`config.mk`:
```
export PLATFORM = asap7
export DESIGN_NAME = wdrc_envelope_detector
export DESIGN_NICKNAME = d
export VERILOG_FILES = /design/src/rtl/wdrc_envelope_detector.sv
export SDC_FILE = /design/constraint.sdc
export NUM_CORES = 1
export LEC_CHECK = 0
export BUFFER_PORTS_ARGS = -buffer_cell BUFx2_ASAP7_75t_R
export CAP_MARGIN = 20
export CORE_MARGIN = 1.2
export CORE_UTILIZATION = 29
export CORNER = BC
export CTS_BUF_LIST = BUFx16f_ASAP7_75t_R
export DETAILED_ROUTE_END_ITERATION = 16
export GPL_TIMING_DRIVEN = 0
export PLACE_DENSITY = 0.56
export SLEW_MARGIN = 20
export SYNTH_ARGS = -nofsm -noshare
export SYNTH_HDL_FRONTEND = slang
export SYNTH_SLANG_ARGS = --single-unit
```
`constraint.sdc`:
```
# times in ps, capacitances in fF
create_clock -name clk -period 780 [get_ports clk]
set_input_delay 39 -clock clk [delete_from_list [all_inputs] [get_ports clk]]
set_output_delay 39 -clock clk [all_outputs]
set_load 2 [all_outputs]
```
`src/rtl/wdrc_envelope_detector.sv`:
```
// wdrc_envelope_detector: rectifies a signed band sample and smooths it with a one-pole
// attack/release follower over a 4-cycle FSM. Define ENV_PEAK_HOLD_EN for release peak hold.
module wdrc_envelope_detector #(
  parameter int DATA_W = 24,
  parameter int FRAC_W = 8,
  parameter int COEF_W = 8,
  parameter int HOLD_W = 12
) (
  input  logic              clk,
  input  logic              rst_n,
  input  logic              enable,
  input  logic              in_valid,
  output logic              in_ready,
  input  logic [DATA_W-1:0] audio_in,
  input  logic [COEF_W-1:0] attack_coef,
  input  logic [COEF_W-1:0] release_coef,
  input  logic [HOLD_W-1:0] hold_samples,
  output logic              env_valid,
  output logic [DATA_W-1:0] env_out
);
  localparam int ACC_W  = DATA_W + FRAC_W;
  localparam int DIFF_W = ACC_W + 1;
  localparam int PROD_W = DIFF_W + COEF_W + 1;
  localparam int SUM_W  = DIFF_W + 1;

  typedef enum logic [1:0] {
    IDLE = 2'd0,
    ABS  = 2'd1,
    MUL  = 2'd2,
    UPD  = 2'd3
  } state_t;

  state_t                    state_r;
  state_t                    state_nxt_s;
  logic                      accept_s;
  logic signed [DATA_W-1:0]  sample_r;
  logic        [COEF_W-1:0]  atk_r;
  logic        [COEF_W-1:0]  rel_r;
  logic        [COEF_W-1:0]  coef_sel_r;
  logic        [ACC_W-1:0]   acc_r;
  logic signed [DIFF_W-1:0]  diff_r;
  logic signed [DIFF_W-1:0]  step_r;
  logic        [DATA_W-1:0]  env_out_r;
  logic                      env_valid_r;
  logic        [DATA_W-1:0]  mag_s;
  logic signed [DIFF_W-1:0]  diff_s;
  logic                      diff_pos_s;
  logic signed [PROD_W-1:0]  prod_s;
  logic signed [DIFF_W-1:0]  step_raw_s;
  logic signed [DIFF_W-1:0]  step_s;
  logic signed [SUM_W-1:0]   sum_s;
  logic        [ACC_W-1:0]   acc_nxt_s;
  logic                      hold_block_s;

  // Magnitude with the most negative code saturated to the largest positive code.
  function automatic logic [DATA_W-1:0] abs_sat(input logic signed [DATA_W-1:0] x);
    if (x[DATA_W-1] == 1'b0) begin
      abs_sat = x;
    end else if (x[DATA_W-2:0] == {(DATA_W-1){1'b0}}) begin
      abs_sat = {1'b0, {(DATA_W-1){1'b1}}};
    end else begin
      abs_sat = -x;
    end
  endfunction

  assign accept_s = in_valid & in_ready;

  // State register.
  always_ff @(posedge clk) begin
    if (!rst_n) state_r <= IDLE;
    else        state_r <= state_nxt_s;
  end

  // Next-state logic: fixed IDLE->ABS->MUL->UPD ring.
  always_comb begin
    state_nxt_s = IDLE;
    case (state_r)
      IDLE: begin
        if (accept_s) state_nxt_s = ABS;
        else          state_nxt_s = IDLE;
      end
      ABS:     state_nxt_s = MUL;
      MUL:     state_nxt_s = UPD;
      UPD:     state_nxt_s = IDLE;
      default: state_nxt_s = IDLE;
    endcase
  end

  // Handshake output; held low while reset is asserted.
  always_comb begin
    in_ready = 1'b0;
    if (rst_n && enable && (state_r == IDLE)) in_ready = 1'b1;
    else                                      in_ready = 1'b0;
  end

  // Datapath arithmetic for the ABS, MUL and UPD stages.
  always_comb begin
    mag_s      = abs_sat(sample_r);
    diff_s     = $signed({1'b0, mag_s, {FRAC_W{1'b0}}}) - $signed({1'b0, acc_r});
    diff_pos_s = ~diff_s[DIFF_W-1] & (|diff_s);
    prod_s     = $signed(PROD_W'(diff_r)) * $signed(PROD_W'({1'b0, coef_sel_r}));
    step_raw_s = DIFF_W'(prod_s >>> COEF_W);
    step_s     = step_raw_s;
    if (hold_block_s) step_s = {DIFF_W{1'b0}};
    else              step_s = step_raw_s;
    sum_s      = $signed({2'b00, acc_r}) + SUM_W'(step_r);
    acc_nxt_s  = {ACC_W{1'b0}};
    if (sum_s[SUM_W-1])      acc_nxt_s = {ACC_W{1'b0}};
    else if (sum_s[ACC_W])   acc_nxt_s = {ACC_W{1'b1}};
    else                     acc_nxt_s = sum_s[ACC_W-1:0];
  end

  // Pipeline registers, accumulator and registered outputs.
  always_ff @(posedge clk) begin
    if (!rst_n) begin
      sample_r    <= {DATA_W{1'b0}};
      atk_r       <= {COEF_W{1'b0}};
      rel_r       <= {COEF_W{1'b0}};
      coef_sel_r  <= {COEF_W{1'b0}};
      acc_r       <= {ACC_W{1'b0}};
      diff_r      <= {DIFF_W{1'b0}};
      step_r      <= {DIFF_W{1'b0}};
      env_out_r   <= {DATA_W{1'b0}};
      env_valid_r <= 1'b0;
    end else begin
      env_valid_r <= 1'b0;
      case (state_r)
        IDLE: begin
          if (accept_s) begin
            sample_r <= audio_in;
            atk_r    <= attack_coef;
            rel_r    <= release_coef;
          end
        end
        ABS: begin
          diff_r     <= diff_s;
          coef_sel_r <= diff_pos_s ? atk_r : rel_r;
        end
        MUL: step_r <= step_s;
        UPD: begin
          acc_r       <= acc_nxt_s;
          env_out_r   <= acc_nxt_s[ACC_W-1:FRAC_W];
          env_valid_r <= 1'b1;
        end
        default: ;
      endcase
    end
  end

`ifdef ENV_PEAK_HOLD_EN
  logic [HOLD_W-1:0] hold_len_r;
  logic [HOLD_W-1:0] hold_cnt_r;

  // Falling samples are frozen while the hold counter is still running.
  assign hold_block_s = diff_r[DIFF_W-1] & (|hold_cnt_r);

  // Hold counter: reloads on rising/equal samples, counts down on held falling ones.
  always_ff @(posedge clk) begin
    if (!rst_n) begin
      hold_len_r <= {HOLD_W{1'b0}};
      hold_cnt_r <= {HOLD_W{1'b0}};
    end else begin
      if ((state_r == IDLE) && accept_s) hold_len_r <= hold_samples;
      if (state_r == UPD) begin
        if (!diff_r[DIFF_W-1])  hold_cnt_r <= hold_len_r;
        else if (|hold_cnt_r)   hold_cnt_r <= hold_cnt_r - HOLD_W'(1'b1);
        else                    hold_cnt_r <= hold_cnt_r;
      end
    end
  end
`else
  logic unused_hold_s;
  assign unused_hold_s = ^hold_samples;
  assign hold_block_s  = 1'b0;
`endif

  assign env_out   = env_out_r;
  assign env_valid = env_valid_r;

endmodule

```
Word-level counts from Yosys, hierarchy flattened. Index checks and enable logic that the tools add are counted.

Input port bits: 56. Flip-flop bits (word level): 173. Output and inout port bits: 26.

Multiplexer cells: 9. Bitwise gates (word level): 3. Equal/unequal tests: 3. Multiply operators: 1. Reduce and logical (&&, ||, !) cells: 6. $add $sub $neg: 3.

Operator list (count): 32-bit 2-to-1 mux (2); 24-bit 2-to-1 mux (2); 33-bit by 9-bit multiplier with 41-bit output (1); 33-bit by 33-bit adder with 34-bit output (1); 33-bit OR reduction (1); 32-bit by 32-bit subtractor with 33-bit output (1); 24-bit negator (1); 23-bit zero test (1); 8-bit 2-to-1 mux (1); 2-bit case mux with 4 select lines (1); 2-bit equality test, second input constant (2); 1-bit 2-to-1 mux (3); 1-bit AND (2); 2-bit by 1-bit equality test with 1-bit output, second input constant (1); 1-bit logical AND (2); 2-bit zero test (1); 2-bit AND reduction (1); 1-bit NOT (1).

Depth between registers and ports, before layout. Gate-level depths: netlist of the first run.

Depth in word-level cells: 7. Mapped depth: 24. Gate-level depth less buffers: 21.

Worst setup path before layout of the first run. Ideal clock, no wire load.

Path kind: register to register. Start point: reg coef_sel_r[3]. End point: reg step_r[24]. Library setup time: 11.6 ps. Setup slack: 162.1 ps. Period minus slack after synthesis: 617.9 ps. Buffers on the path: 3. Cell stages (with the launch flop): 25. Arrival: 606.3 ps. Required time: 768.4 ps. Cell sequence: DFFHQNx1 -> BUFx2 -> BUFx2 -> BUFx2 -> NOR2x1 -> FAx1 -> INVx1 -> FAx1 -> INVx1 -> FAx1 -> INVx1 -> FAx1 -> XOR2x2 -> NAND2x1 -> OR3x1 -> AO221x1 -> AO21x1 -> AO21x1 -> AO21x1 -> AO21x1 -> OA21x2 -> OA211x2 -> OA221x2 -> XOR2x2 -> AOI21x1.

Longest elaborated chain between the ends: 1.

RTL lines: start: declaration (line 39) `logic [COEF_W-1:0] coef_sel_r;`; start signal: assignment (line 119) `coef_sel_r <= {COEF_W{1'b0}};`; start signal: assignment (line 137) `coef_sel_r <= diff_pos_s ? atk_r : rel_r;`; 33-bit by 9-bit multiplier with 41-bit output (line 101) `prod_s = $signed(PROD_W'(diff_r)) * $signed(PROD_W'({1'b0, coef_sel_r}));`; end signal: assignment (line 122) `step_r <= {DIFF_W{1'b0}};`; end signal: assignment (line 139) `MUL: step_r <= step_s;`; end: declaration (line 42) `logic signed [DIFF_W-1:0] step_r;`.

No other way between the ends. A chain may end at the register's enable or synchronous reset.

Final worst setup path of the first run. Same ends and word-level chain as after synthesis.

==> impl_metrics.toml, run 1 <==
[status]
outcome = "completed"

[clocking]
cts_resized = 0
cts_buffer_depth = 2
clkSlewWorstSetupHoldPaths_ps = 12
clk_latency_ps = 55
cts_tree = "built"
clock-sinks = 149
htreeDepth = 4
clock-root-buffer = "BUFx16f"
cts_made_buffers = 17

[setup_path]
startpoint_type = "register"
crit_type = "register to register"
cp.required_ps = 817
cp_data_arrival_time_ps = 725
cp-end-kind = "register"
rr_worst_depth = 24
cp_max_fo = 10

[finish]
drive_gt1_share_pct = 39.1
nNetsFinal = 2800
syn2layout_area_growth_pct = 7.43
num_antenna_cells = 0

[yosys]
yosysSeqAreaShare_pct = 15.3
post-synth-top-area-fraction_pct = 15.3
syn_avg_cell_area_um2 = 0.115
synth_ff_type = "DFFHQNx1"
ys_async_sr_fraction_pct = 0
yosysTopAreaCell = "DFFHQNx1"
synth.distinct_cells = 49
synth-seq-cells = 149
netlist_area_um2 = 284
synth_most_common_cell = "INVx1"
synth_warnings = 1
synthCells = 2463
synth_common_cells = "392 x INVx1, 252 x NOR2x1, 192 x FAx1, 184 x BUFx2, 149 x DFFHQNx1"
ys_top_cells_by_area = "DFFHQNx1 15%, FAx1 14%, NOR2x1 7.8%"
synth_nets = 2711

[sta]
hold_violations = 0
fin_worst_skew_ps = 11.9
slew_violations = 0
finalSetupViolations = 0
fmax_mhz = 1450
rsz0062_at_grt = "false"
fin_crit_ps = 688
tns_ps = 0
tightest_slew_ps = 102
timing.final.crit_share_pct = 88.3
relSlewSlack_pct = 68.2

[detailed_routing]
drt-pass1-iter-count = 4
drt_iter0_markers = 396
route.detailed.drc = 0
wl_per_cell_um = 2.43
vias = 20380
routed_wl_mm = 6.92
detail-route-antenna-nets = 0
via_per_inst = 7.14

[power]
total_power_mw = 1.00
p_per_area_nw_per_um2 = 3280
clock_power_share_pct = 37.2
p_sw_uw = 322
seq_power_share_pct = 32.2
leakagePower_nw = 228
p_int_uw = 679
vdd_drop_max_v = 0.00249
combPwrFrac_pct = 30.5
switching_share_pct = 32.2

[floorplan]
die_area_um2 = 1140
die_height_um = 33.7
row_count = 115
fp.dieW_um = 33.7
ios = 82
initial_utilization_pct = 29.3
core_area_um2 = 969

[hold_path]
hp-class = "input port to register"
worstHoldPathCells = 2

[global_routing]
grt_use_total_pct = 7.30
grt_pass1_wl_mm = 10.5
grt_max_degree = 17
grt-ovfl-total = 0
grt_pass1_vias = 18649

[flow_run]
drv_cap = 0

[place]
gp_congestion = 0.575
io_buffers = 69
hpwlAfterDp_mm = 5.76
[metrics by stage]
stage / cell area (µm²) / hold WS (ps) / util [%] / std cells / setup slack [ps]
6_report: 305 / 3.58 / 31.5 / 2853 / 91.6
5_1_grt: 305 / 0.0533 / 31.5 / 2853 / 54.7
4_1_cts: 305 / 0.901 / 31.5 / 2852 / 84.1
3_5_place_dp: 298 / 50.0 / 30.7 / 2820 / 86.3
3_3_place_gp: 298 / 49.7 / 30.7 / 2820 / 85.9
2_1_floorplan: 284 / 45.9 / - / 2463 / 162
[critical path, cell delays in order (launching register included)]
cell	delay (ps)
DFFHQNx1	50
BUFx2	31
BUFx2	33
BUFx2	34
NOR2x1	21
FAx1	33
INVx1	13
FAx1	30
INVx1	14
FAx1	30
INVx1	14
FAx1	74
XOR2x2	42
NAND2x1	9
OR3x1	20
AO221x1	22
AO21x1	20
AO21x1	21
AO21x1	22
AO21x1	26
OA21x2	20
OA211x2	29
OA221x2	25
XOR2x2	20
AOI21x1	9
[routing by layer]
metal / wire, µm / GRT usage [%]
M2: 2920 / 17.9
M3: 3510 / 15.2
M4: 413 / 1.07
M5: 80 / 1.05
M6: 0 / 0
M7: 0 / 0
[cell families (layout without fill, tap and decap cells)]
kind of cell	after synthesis	after routing	share of synthesized area (%)
DFF	149	149	15.3
xor gates and xnor gates	235	235	13.3
adders and majority gates	272	272	17.5
and+or+nand+nor	753	753	24.0
AOI/OAI and AO/OA	465	465	18.6
buffers and inverters	589	691	11.3
[power by group through the flow]
stage | clock network, mW | logic [mW] | registers (mW)
after global routing | 0.385 | 0.317 | 0.323
after CTS | 0.375 | 0.305 | 0.323
after global placement | 0 | 0.304 | 0.331
after detailed placement | 0 | 0.304 | 0.331
after floorplan | 0 | 0.259 | 0.329
final | 0.372 | 0.306 | 0.322
[layout by cell type, fill, tap and decap left out, drive strengths merged, types with 6 or more instances in the layout]
master    n
INV     403
BUF     285
NOR2    252
FA      192
DFFHQN  149
AO21    134
XNOR2   133
NAND2   133
OR2     128
OA211   107
XOR2    102
MAJ      80
AND2     69
OR3      66
OA21     62
OAI21    43
AND3     41
AOI21    35
AO22     25
AND4     19
AND5     17
AO221    13
OR4      12
AO31      9
AOI211    8
NAND3     8
AO32      6
NOR3      6
OAI22     6
[state kept, by name (all words and copies together) (netlist names)]
register	flops
diff_r	33
step_r	33
acc_r	32
sample_r	24
atk_r	8
coef_sel_r	8
rel_r	8
state_r	2
env_valid	1
[path summary, 6_finish.rpt]
| check | start | to | slack (ps) |
|---|---|---|---|
| hold reg to reg | state_r[0] | env_valid | 48 |
| hold / removal | audio_in[11] | sample_r[11] | 4 |
| setup reg to reg | coef_sel_r[3] | step_r[24] | 92 |
| setup / recovery | coef_sel_r[3] | step_r[24] | 92 |
[final cells by class]
type | instances | area (µm²)
Buffer | 197 | 14.9
Fill cell | 4742 | 664
Sequential cell | 149 | 43.4
Inverter | 392 | 17.1
Multi-Input combinational cell | 1725 | 209
Tap cell | 288 | 8.40
Clock buffer | 18 | 5.77
Clock inverter | 14 | 1.85
Timing Repair Buffer | 70 | 5.10
[what timing repair did]
item	CTS	global route
hold buffers	0	1
hold endpoints to repair	0	1
setup endpoints to repair	0	0
setup buffers	0	0
Note: power is estimated with default switching activity, not from simulation.
==> run 2, diff against run 1 <==
--- a/config.mk
+++ b/config.mk
@@ -7,13 +7,16 @@
 export LEC_CHECK = 0
 export BUFFER_PORTS_ARGS = -buffer_cell BUFx2_ASAP7_75t_R
 export CAP_MARGIN = 20
+export CELL_PAD_IN_SITES_DETAIL_PLACEMENT = 1
+export CELL_PAD_IN_SITES_GLOBAL_PLACEMENT = 2
 export CORE_MARGIN = 1.2
 export CORE_UTILIZATION = 29
 export CORNER = BC
 export CTS_BUF_LIST = BUFx16f_ASAP7_75t_R
 export DETAILED_ROUTE_END_ITERATION = 16
 export GPL_TIMING_DRIVEN = 0
-export PLACE_DENSITY = 0.56
+export HOLD_SLACK_MARGIN = 15.0
+export PLACE_DENSITY = 0.73
 export SLEW_MARGIN = 20
 export SYNTH_ARGS = -nofsm -noshare
 export SYNTH_HDL_FRONTEND = slang
==> run 2 against run 1 <==
Net effect:
- first-iteration DRC count rose by 2.8%
- global-route usage rose by 0.83 points
- register-to-register slack worse by 15 ps
- total power up 1.6%
- die area stayed put
- combinational power rose by 4%
- cell area rose by 1.5%
- sequential share of layout area decreased by 0.21 points
- utilization increased by 0.46 points
- via count grew 2.1%
- clock-buffer cell count is 2 higher
==> impl_metrics.toml, run 2 (synthesis gave the netlist of run 1 again) <==
[status]
outcome = "completed"

[place]
io_buffers = 69
hpwlAfterDp_mm = 6.39
gp_congestion = 0.588
place_ws_ps = 77.4
dp.cells = 2820

[power]
combPwrFrac_pct = 31.2
leakagePower_nw = 231
p_int_uw = 701
seq_power_share_pct = 31.8
p_sw_uw = 316
total_power_mw = 1.02
vdd_drop_max_v = 0.00206
p_per_area_nw_per_um2 = 3280
switching_share_pct = 31.0
clock_power_share_pct = 37.0

[global_routing]
grt_pass1_vias = 20639
grt_max_degree = 17
grt_use_total_pct = 8.13
grt_pass1_wl_mm = 11.6
grt-ovfl-total = 0

[clocking]
clock-sinks = 149
htreeDepth = 4
clkSlewWorstSetupHoldPaths_ps = 9
cts_tree = "built"
clock-root-buffer = "BUFx16f"
cts_resized = 0
cts_buffer_depth = 2
cts_made_buffers = 17
clk_latency_ps = 57

[finish]
layout_commonest_cell = "INVx1"
reg.largest.list = "diff_r x33, step_r x33, acc_r x32"
drive_gt1_share_pct = 40.6
num_antenna_cells = 0
nNetsFinal = 2870
layout.area.seq_um2 = 43.4
final_util_pct = 32.0
n_fill_cell = 5569
layout_common_cells = "395 x INVx1, 324 x BUFx2, 252 x NOR2x1, 192 x FAx1, 149 x DFFHQNx1"
syn2layout_area_growth_pct = 9.01
finalNonFillerCells = 2920
multi_input_area_um2 = 209

[sta]
timing.final.crit_share_pct = 90.2
setup_ws_ps = 76.4
hold_violations = 0
fin_worst_skew_ps = 12.3
fmax_mhz = 1420
rsz0062_at_grt = "false"
relSlewSlack_pct = 67.6
tns_ps = 0
tightest_slew_ps = 104
fin_crit_ps = 704
finalSetupViolations = 0
slew_violations = 0

[floorplan]
core_area_um2 = 969
fp.dieW_um = 33.7
row_count = 115
ios = 82
die_height_um = 33.7
die_area_um2 = 1140
initial_utilization_pct = 29.3

[setup_path]
cp_data_arrival_time_ps = 741
cp_top_family = "compound AO/OA/AOI/OAI gates"
r2r_slack_ps = 76
cp_max_fo = 10
cp_slowest_cell = "FAx1"
startpoint_type = "register"
cp.required_ps = 817
cp_num_buf_inv = 6
r2r_start = "coef_sel_r[3]"
cp-end-kind = "register"
crit_chain = "BUFx2 -> BUFx2 -> BUFx2 -> NOR2x1 -> FAx1 -> INVx1 -> FAx1 -> INVx1 -> FAx1 -> INVx1 -> FAx1 -> XOR2x2 -> NAND2x1 -> OR3x1 -> AO221x1 -> AO21x1 -> AO21x1 -> AO21x1 -> AO21x1 -> OA21x2 -> OA211x2 -> OA221x2 -> XOR2x2 -> AOI21x1"
reg2reg_to = "step_r[24]"
critical-path-max-stage-delay_ps = 77
crit_type = "register to register"
rr_worst_depth = 24

[detailed_routing]
drt_iter0_markers = 407
route.detailed.drc = 0
wl_m3_mm = 4.02
via_per_inst = 7.13
drt-pass1-iter-count = 4
detail-route-antenna-nets = 0
dr_wl_m4_um = 382
wl_per_cell_um = 2.64
routed_wl_mm = 7.70
vias = 20816
drt-m2-wl_mm = 3.22

[hold_path]
worstHoldPathCells = 3
hp-class = "input port to register"
worstHoldStart = "audio_in[6]"
min_to = "sample_r[6]"

[flow_run]
drv_cap = 0
[run 2: cell types whose count changed in the layout (fill, tap and decap cells not counted), sizes merged]
| cell | delta |
|---|---|
| CKINVDC | -3 |
| BUF | +72 |
| INV | -2 |
[run 2: worst max path at each step]
stage / from / to / slack [ps] / depth (start not counted)
final: coef_sel_r[3] / step_r[24] / 76 / 24
after global routing: coef_sel_r[3] / step_r[24] / 54 / 24
after CTS: coef_sel_r[3] / step_r[24] / 74 / 24
after detailed placement: coef_sel_r[3] / step_r[24] / 77 / 24
after global placement: coef_sel_r[3] / step_r[24] / 84 / 24
after floorplan: coef_sel_r[3] / step_r[24] / 162 / 24
[run 2: area by class of cell]
cell class	count	area share, %
clock buffer	20	2.07
buffer	197	4.81
inverter	392	5.53
clock inverter	9	0.188
sequential	149	14.0
multi-input combinational	1725	67.4
tap	288	2.71
timing repair buffer	140	3.29
[run 2: worst reg2reg max path, stage delays in order (launching register included)]
cell and delay, ps:
DFFHQNx1 48, BUFx2 33, BUFx2 37, BUFx2 40
NOR2x1 23, FAx1 34, INVx1 13, FAx1 32
INVx1 15, FAx1 31, INVx1 15, FAx1 77
XOR2x2 43, NAND2x1 9, OR3x1 22, AO221x1 23
AO21x1 22, AO21x1 21, AO21x1 22, AO21x1 27
OA21x2 20, OA211x2 28, OA221x2 25, XOR2x2 22
AOI21x1 10
[run 2: power by group through the flow]
stage	sequential (mW)	clock (mW)	combinational [mW]
2_1_floorplan	0.329	0	0.259
3_3_place_gp	0.331	0	0.306
3_5_place_dp	0.331	0	0.308
4_1_cts	0.323	0.380	0.317
5_1_grt	0.324	0.391	0.329
6_report	0.323	0.377	0.317
[run 2: routing by layer]
metal	GRT usage, %	vias to the layer above	part of all wire [%]
M7	0	-	0
M6	0	0	0
M5	1.18	0	1.1
M4	1.27	86	5.0
M3	17.7	684	52
M2	19.0	12297	42
M1	-	7749	-
[run 2: timing repair]
item                       CTS  global route
setup buffers                0             0
setup endpoints to repair    0             0
hold endpoints to repair    40             0
hold buffers                71             0
[run 2: through the flow]
step,hold slack [ps],cell area [µm²]
6_report,19.2,310
5_1_grt,16.1,310
4_1_cts,15.1,310
3_5_place_dp,51.6,298
3_3_place_gp,51.4,298
2_1_floorplan,45.9,284
==> run 3, diff against run 2 <==
--- a/config.mk
+++ b/config.mk
@@ -9,6 +9,7 @@
 export CAP_MARGIN = 20
 export CELL_PAD_IN_SITES_DETAIL_PLACEMENT = 1
 export CELL_PAD_IN_SITES_GLOBAL_PLACEMENT = 2
+export CORE_ASPECT_RATIO = 0.8
 export CORE_MARGIN = 1.2
 export CORE_UTILIZATION = 29
 export CORNER = BC
==> run 3 against run 2 <==
Net effect:
- largest cell class unchanged
- critical endpoint unchanged
- highest routed layer unchanged
- largest power group unchanged
- non-clock buffer count shrank 1
- clock skew fell by 1.1 ps
- combinational power is essentially flat
==> impl_metrics.toml, run 3 (synthesis gave the netlist of run 1 again) <==
[status]
outcome = "completed"

[sta]
hold_violations = 0
tns_ps = 0
holdWs_ps = 22.1
tightest_slew_ps = 97.7
finalSetupViolations = 0
fin_worst_skew_ps = 11.2
fin_crit_ps = 712
timing.final.crit_share_pct = 91.3
rsz0062_at_grt = "false"
relSlewSlack_pct = 69.5
fmax_mhz = 1400
setup_ws_ps = 67.8
slew_violations = 0

[power]
clock_power_share_pct = 37.1
leakagePower_nw = 231
switching_share_pct = 31.9
total_power_mw = 1.02
p_per_area_nw_per_um2 = 3290
seq_power_share_pct = 31.8
vdd_drop_max_v = 0.00224
p_sw_uw = 324
p_int_uw = 692
combPwrFrac_pct = 31.2

[finish]
syn2layout_area_growth_pct = 8.70
layout_commonest_cell = "INVx1"
n_fill_cell = 5598
reg.largest.list = "diff_r x33, step_r x33, acc_r x32"
final_util_pct = 31.8
multi_input_area_um2 = 209
layout_common_cells = "393 x INVx1, 323 x BUFx2, 252 x NOR2x1, 192 x FAx1, 149 x DFFHQNx1"
layout.area.seq_um2 = 43.4
num_antenna_cells = 0
nNetsFinal = 2869
drive_gt1_share_pct = 40.7

[clocking]
cts_setup_buffers = 0
cts_made_buffers = 17
cts_tree = "built"
clock-root-buffer = "BUFx16f"
htreeDepth = 4
cts_hold_buf = 70
clock-sinks = 149
clk_latency_ps = 53
cts_buffer_depth = 2
cts_resized = 0
clkSlewWorstSetupHoldPaths_ps = 11

[detailed_routing]
routed_wl_mm = 7.77
dr_wl_m4_um = 594
wl_m3_mm = 3.54
route.detailed.drc = 0
detail-route-antenna-nets = 0
via_per_inst = 7.45
wl_per_cell_um = 2.68
vias = 21536
drt_iter0_markers = 469
drt-m2-wl_mm = 3.58
drt-pass1-iter-count = 4

[setup_path]
cp_slowest_cell = "FAx1"
cp_max_fo = 10
cp_data_arrival_time_ps = 748
cp_num_buf_inv = 6
r2r_slack_ps = 68
crit_chain = "BUFx2 -> BUFx2 -> BUFx2 -> NOR2x1 -> FAx1 -> INVx1 -> FAx1 -> INVx1 -> FAx1 -> INVx1 -> FAx1 -> XOR2x2 -> NAND2x1 -> OR3x1 -> AO221x1 -> AO21x1 -> AO21x1 -> AO21x1 -> AO21x1 -> OA21x2 -> OA211x2 -> OA221x2 -> XOR2x2 -> AOI21x1"
critical-path-max-stage-delay_ps = 72
crit_type = "register to register"
cp_top_family = "compound AO/OA/AOI/OAI gates"
cp.required_ps = 816
cp-end-kind = "register"
startpoint_type = "register"

[floorplan]
die_area_um2 = 1140
die_height_um = 30.4
row_count = 103
initial_utilization_pct = 29.2
ios = 82
fp.dieW_um = 37.4
core_area_um2 = 972

[hold_path]
hp-class = "input port to register"

[global_routing]
grt_use_total_pct = 8.12
grt_pass1_vias = 20391
grt_max_degree = 17
grt_pass1_wl_mm = 11.7
grt-ovfl-total = 0

[flow_run]
drv_cap = 0

[place]
place_ws_ps = 71.2
hpwlAfterDp_mm = 6.51
gp_congestion = 0.583
io_buffers = 69
[run 3: cell types whose count changed in the layout (fill, tap and decap cells not counted)]
| cell | delta |
|---|---|
| INVx2 | +3 |
| INVx1 | -2 |
| INVx6 | +2 |
| BUFx16f | -1 |
| BUFx2 | -1 |
| INVx3 | +1 |
[run 3: per-layer routing]
metal / part of all wire, % / global-route usage (%)
M2: 46 / 21.6
M3: 46 / 15.4
M4: 7.6 / 1.89
M5: 0.68 / 0.631
M6: 0 / 0
M7: 0 / 0
[run 3: final cells by class]
cell class              instances  share of cell area, %
plain buffers                 197                   4.82
clock buffers                  19                   1.97
clock inverters                13                  0.316
inverters                     392                   5.55
multi-input cells            1725                   67.6
flip-flops and latches        149                   14.1
well taps                     258                   2.44
repair buffers                139                   3.28
[run 3: final timing paths]
path              cells past startpoint            to           from
setup reg to reg                     24    step_r[24]  coef_sel_r[3]
setup / recovery                     24    step_r[24]  coef_sel_r[3]
hold reg to reg                       2     env_valid     state_r[0]
hold / removal                        3  sample_r[16]   audio_in[16]
[run 3: power by group through the flow]
stage	logic [mW]	registers, mW	clock network, mW
2_1_floorplan	0.259	0.329	0
3_3_place_gp	0.306	0.331	0
3_5_place_dp	0.308	0.331	0
4_1_cts	0.317	0.323	0.380
5_1_grt	0.329	0.323	0.389
6_report	0.317	0.323	0.376
[run 3: through the flow]
stage                     cell area (µm²)  instances
after CTS                             309       2892
after global routing                  309       2892
after detailed placement              297       2790
after floorplan                       284       2463
after global placement                297       2790
final                                 309       2892
[run 3: worst min-delay path, stage by stage]
cell     delay, ps
BUFx2           10
BUFx2           12
OA211x2         21
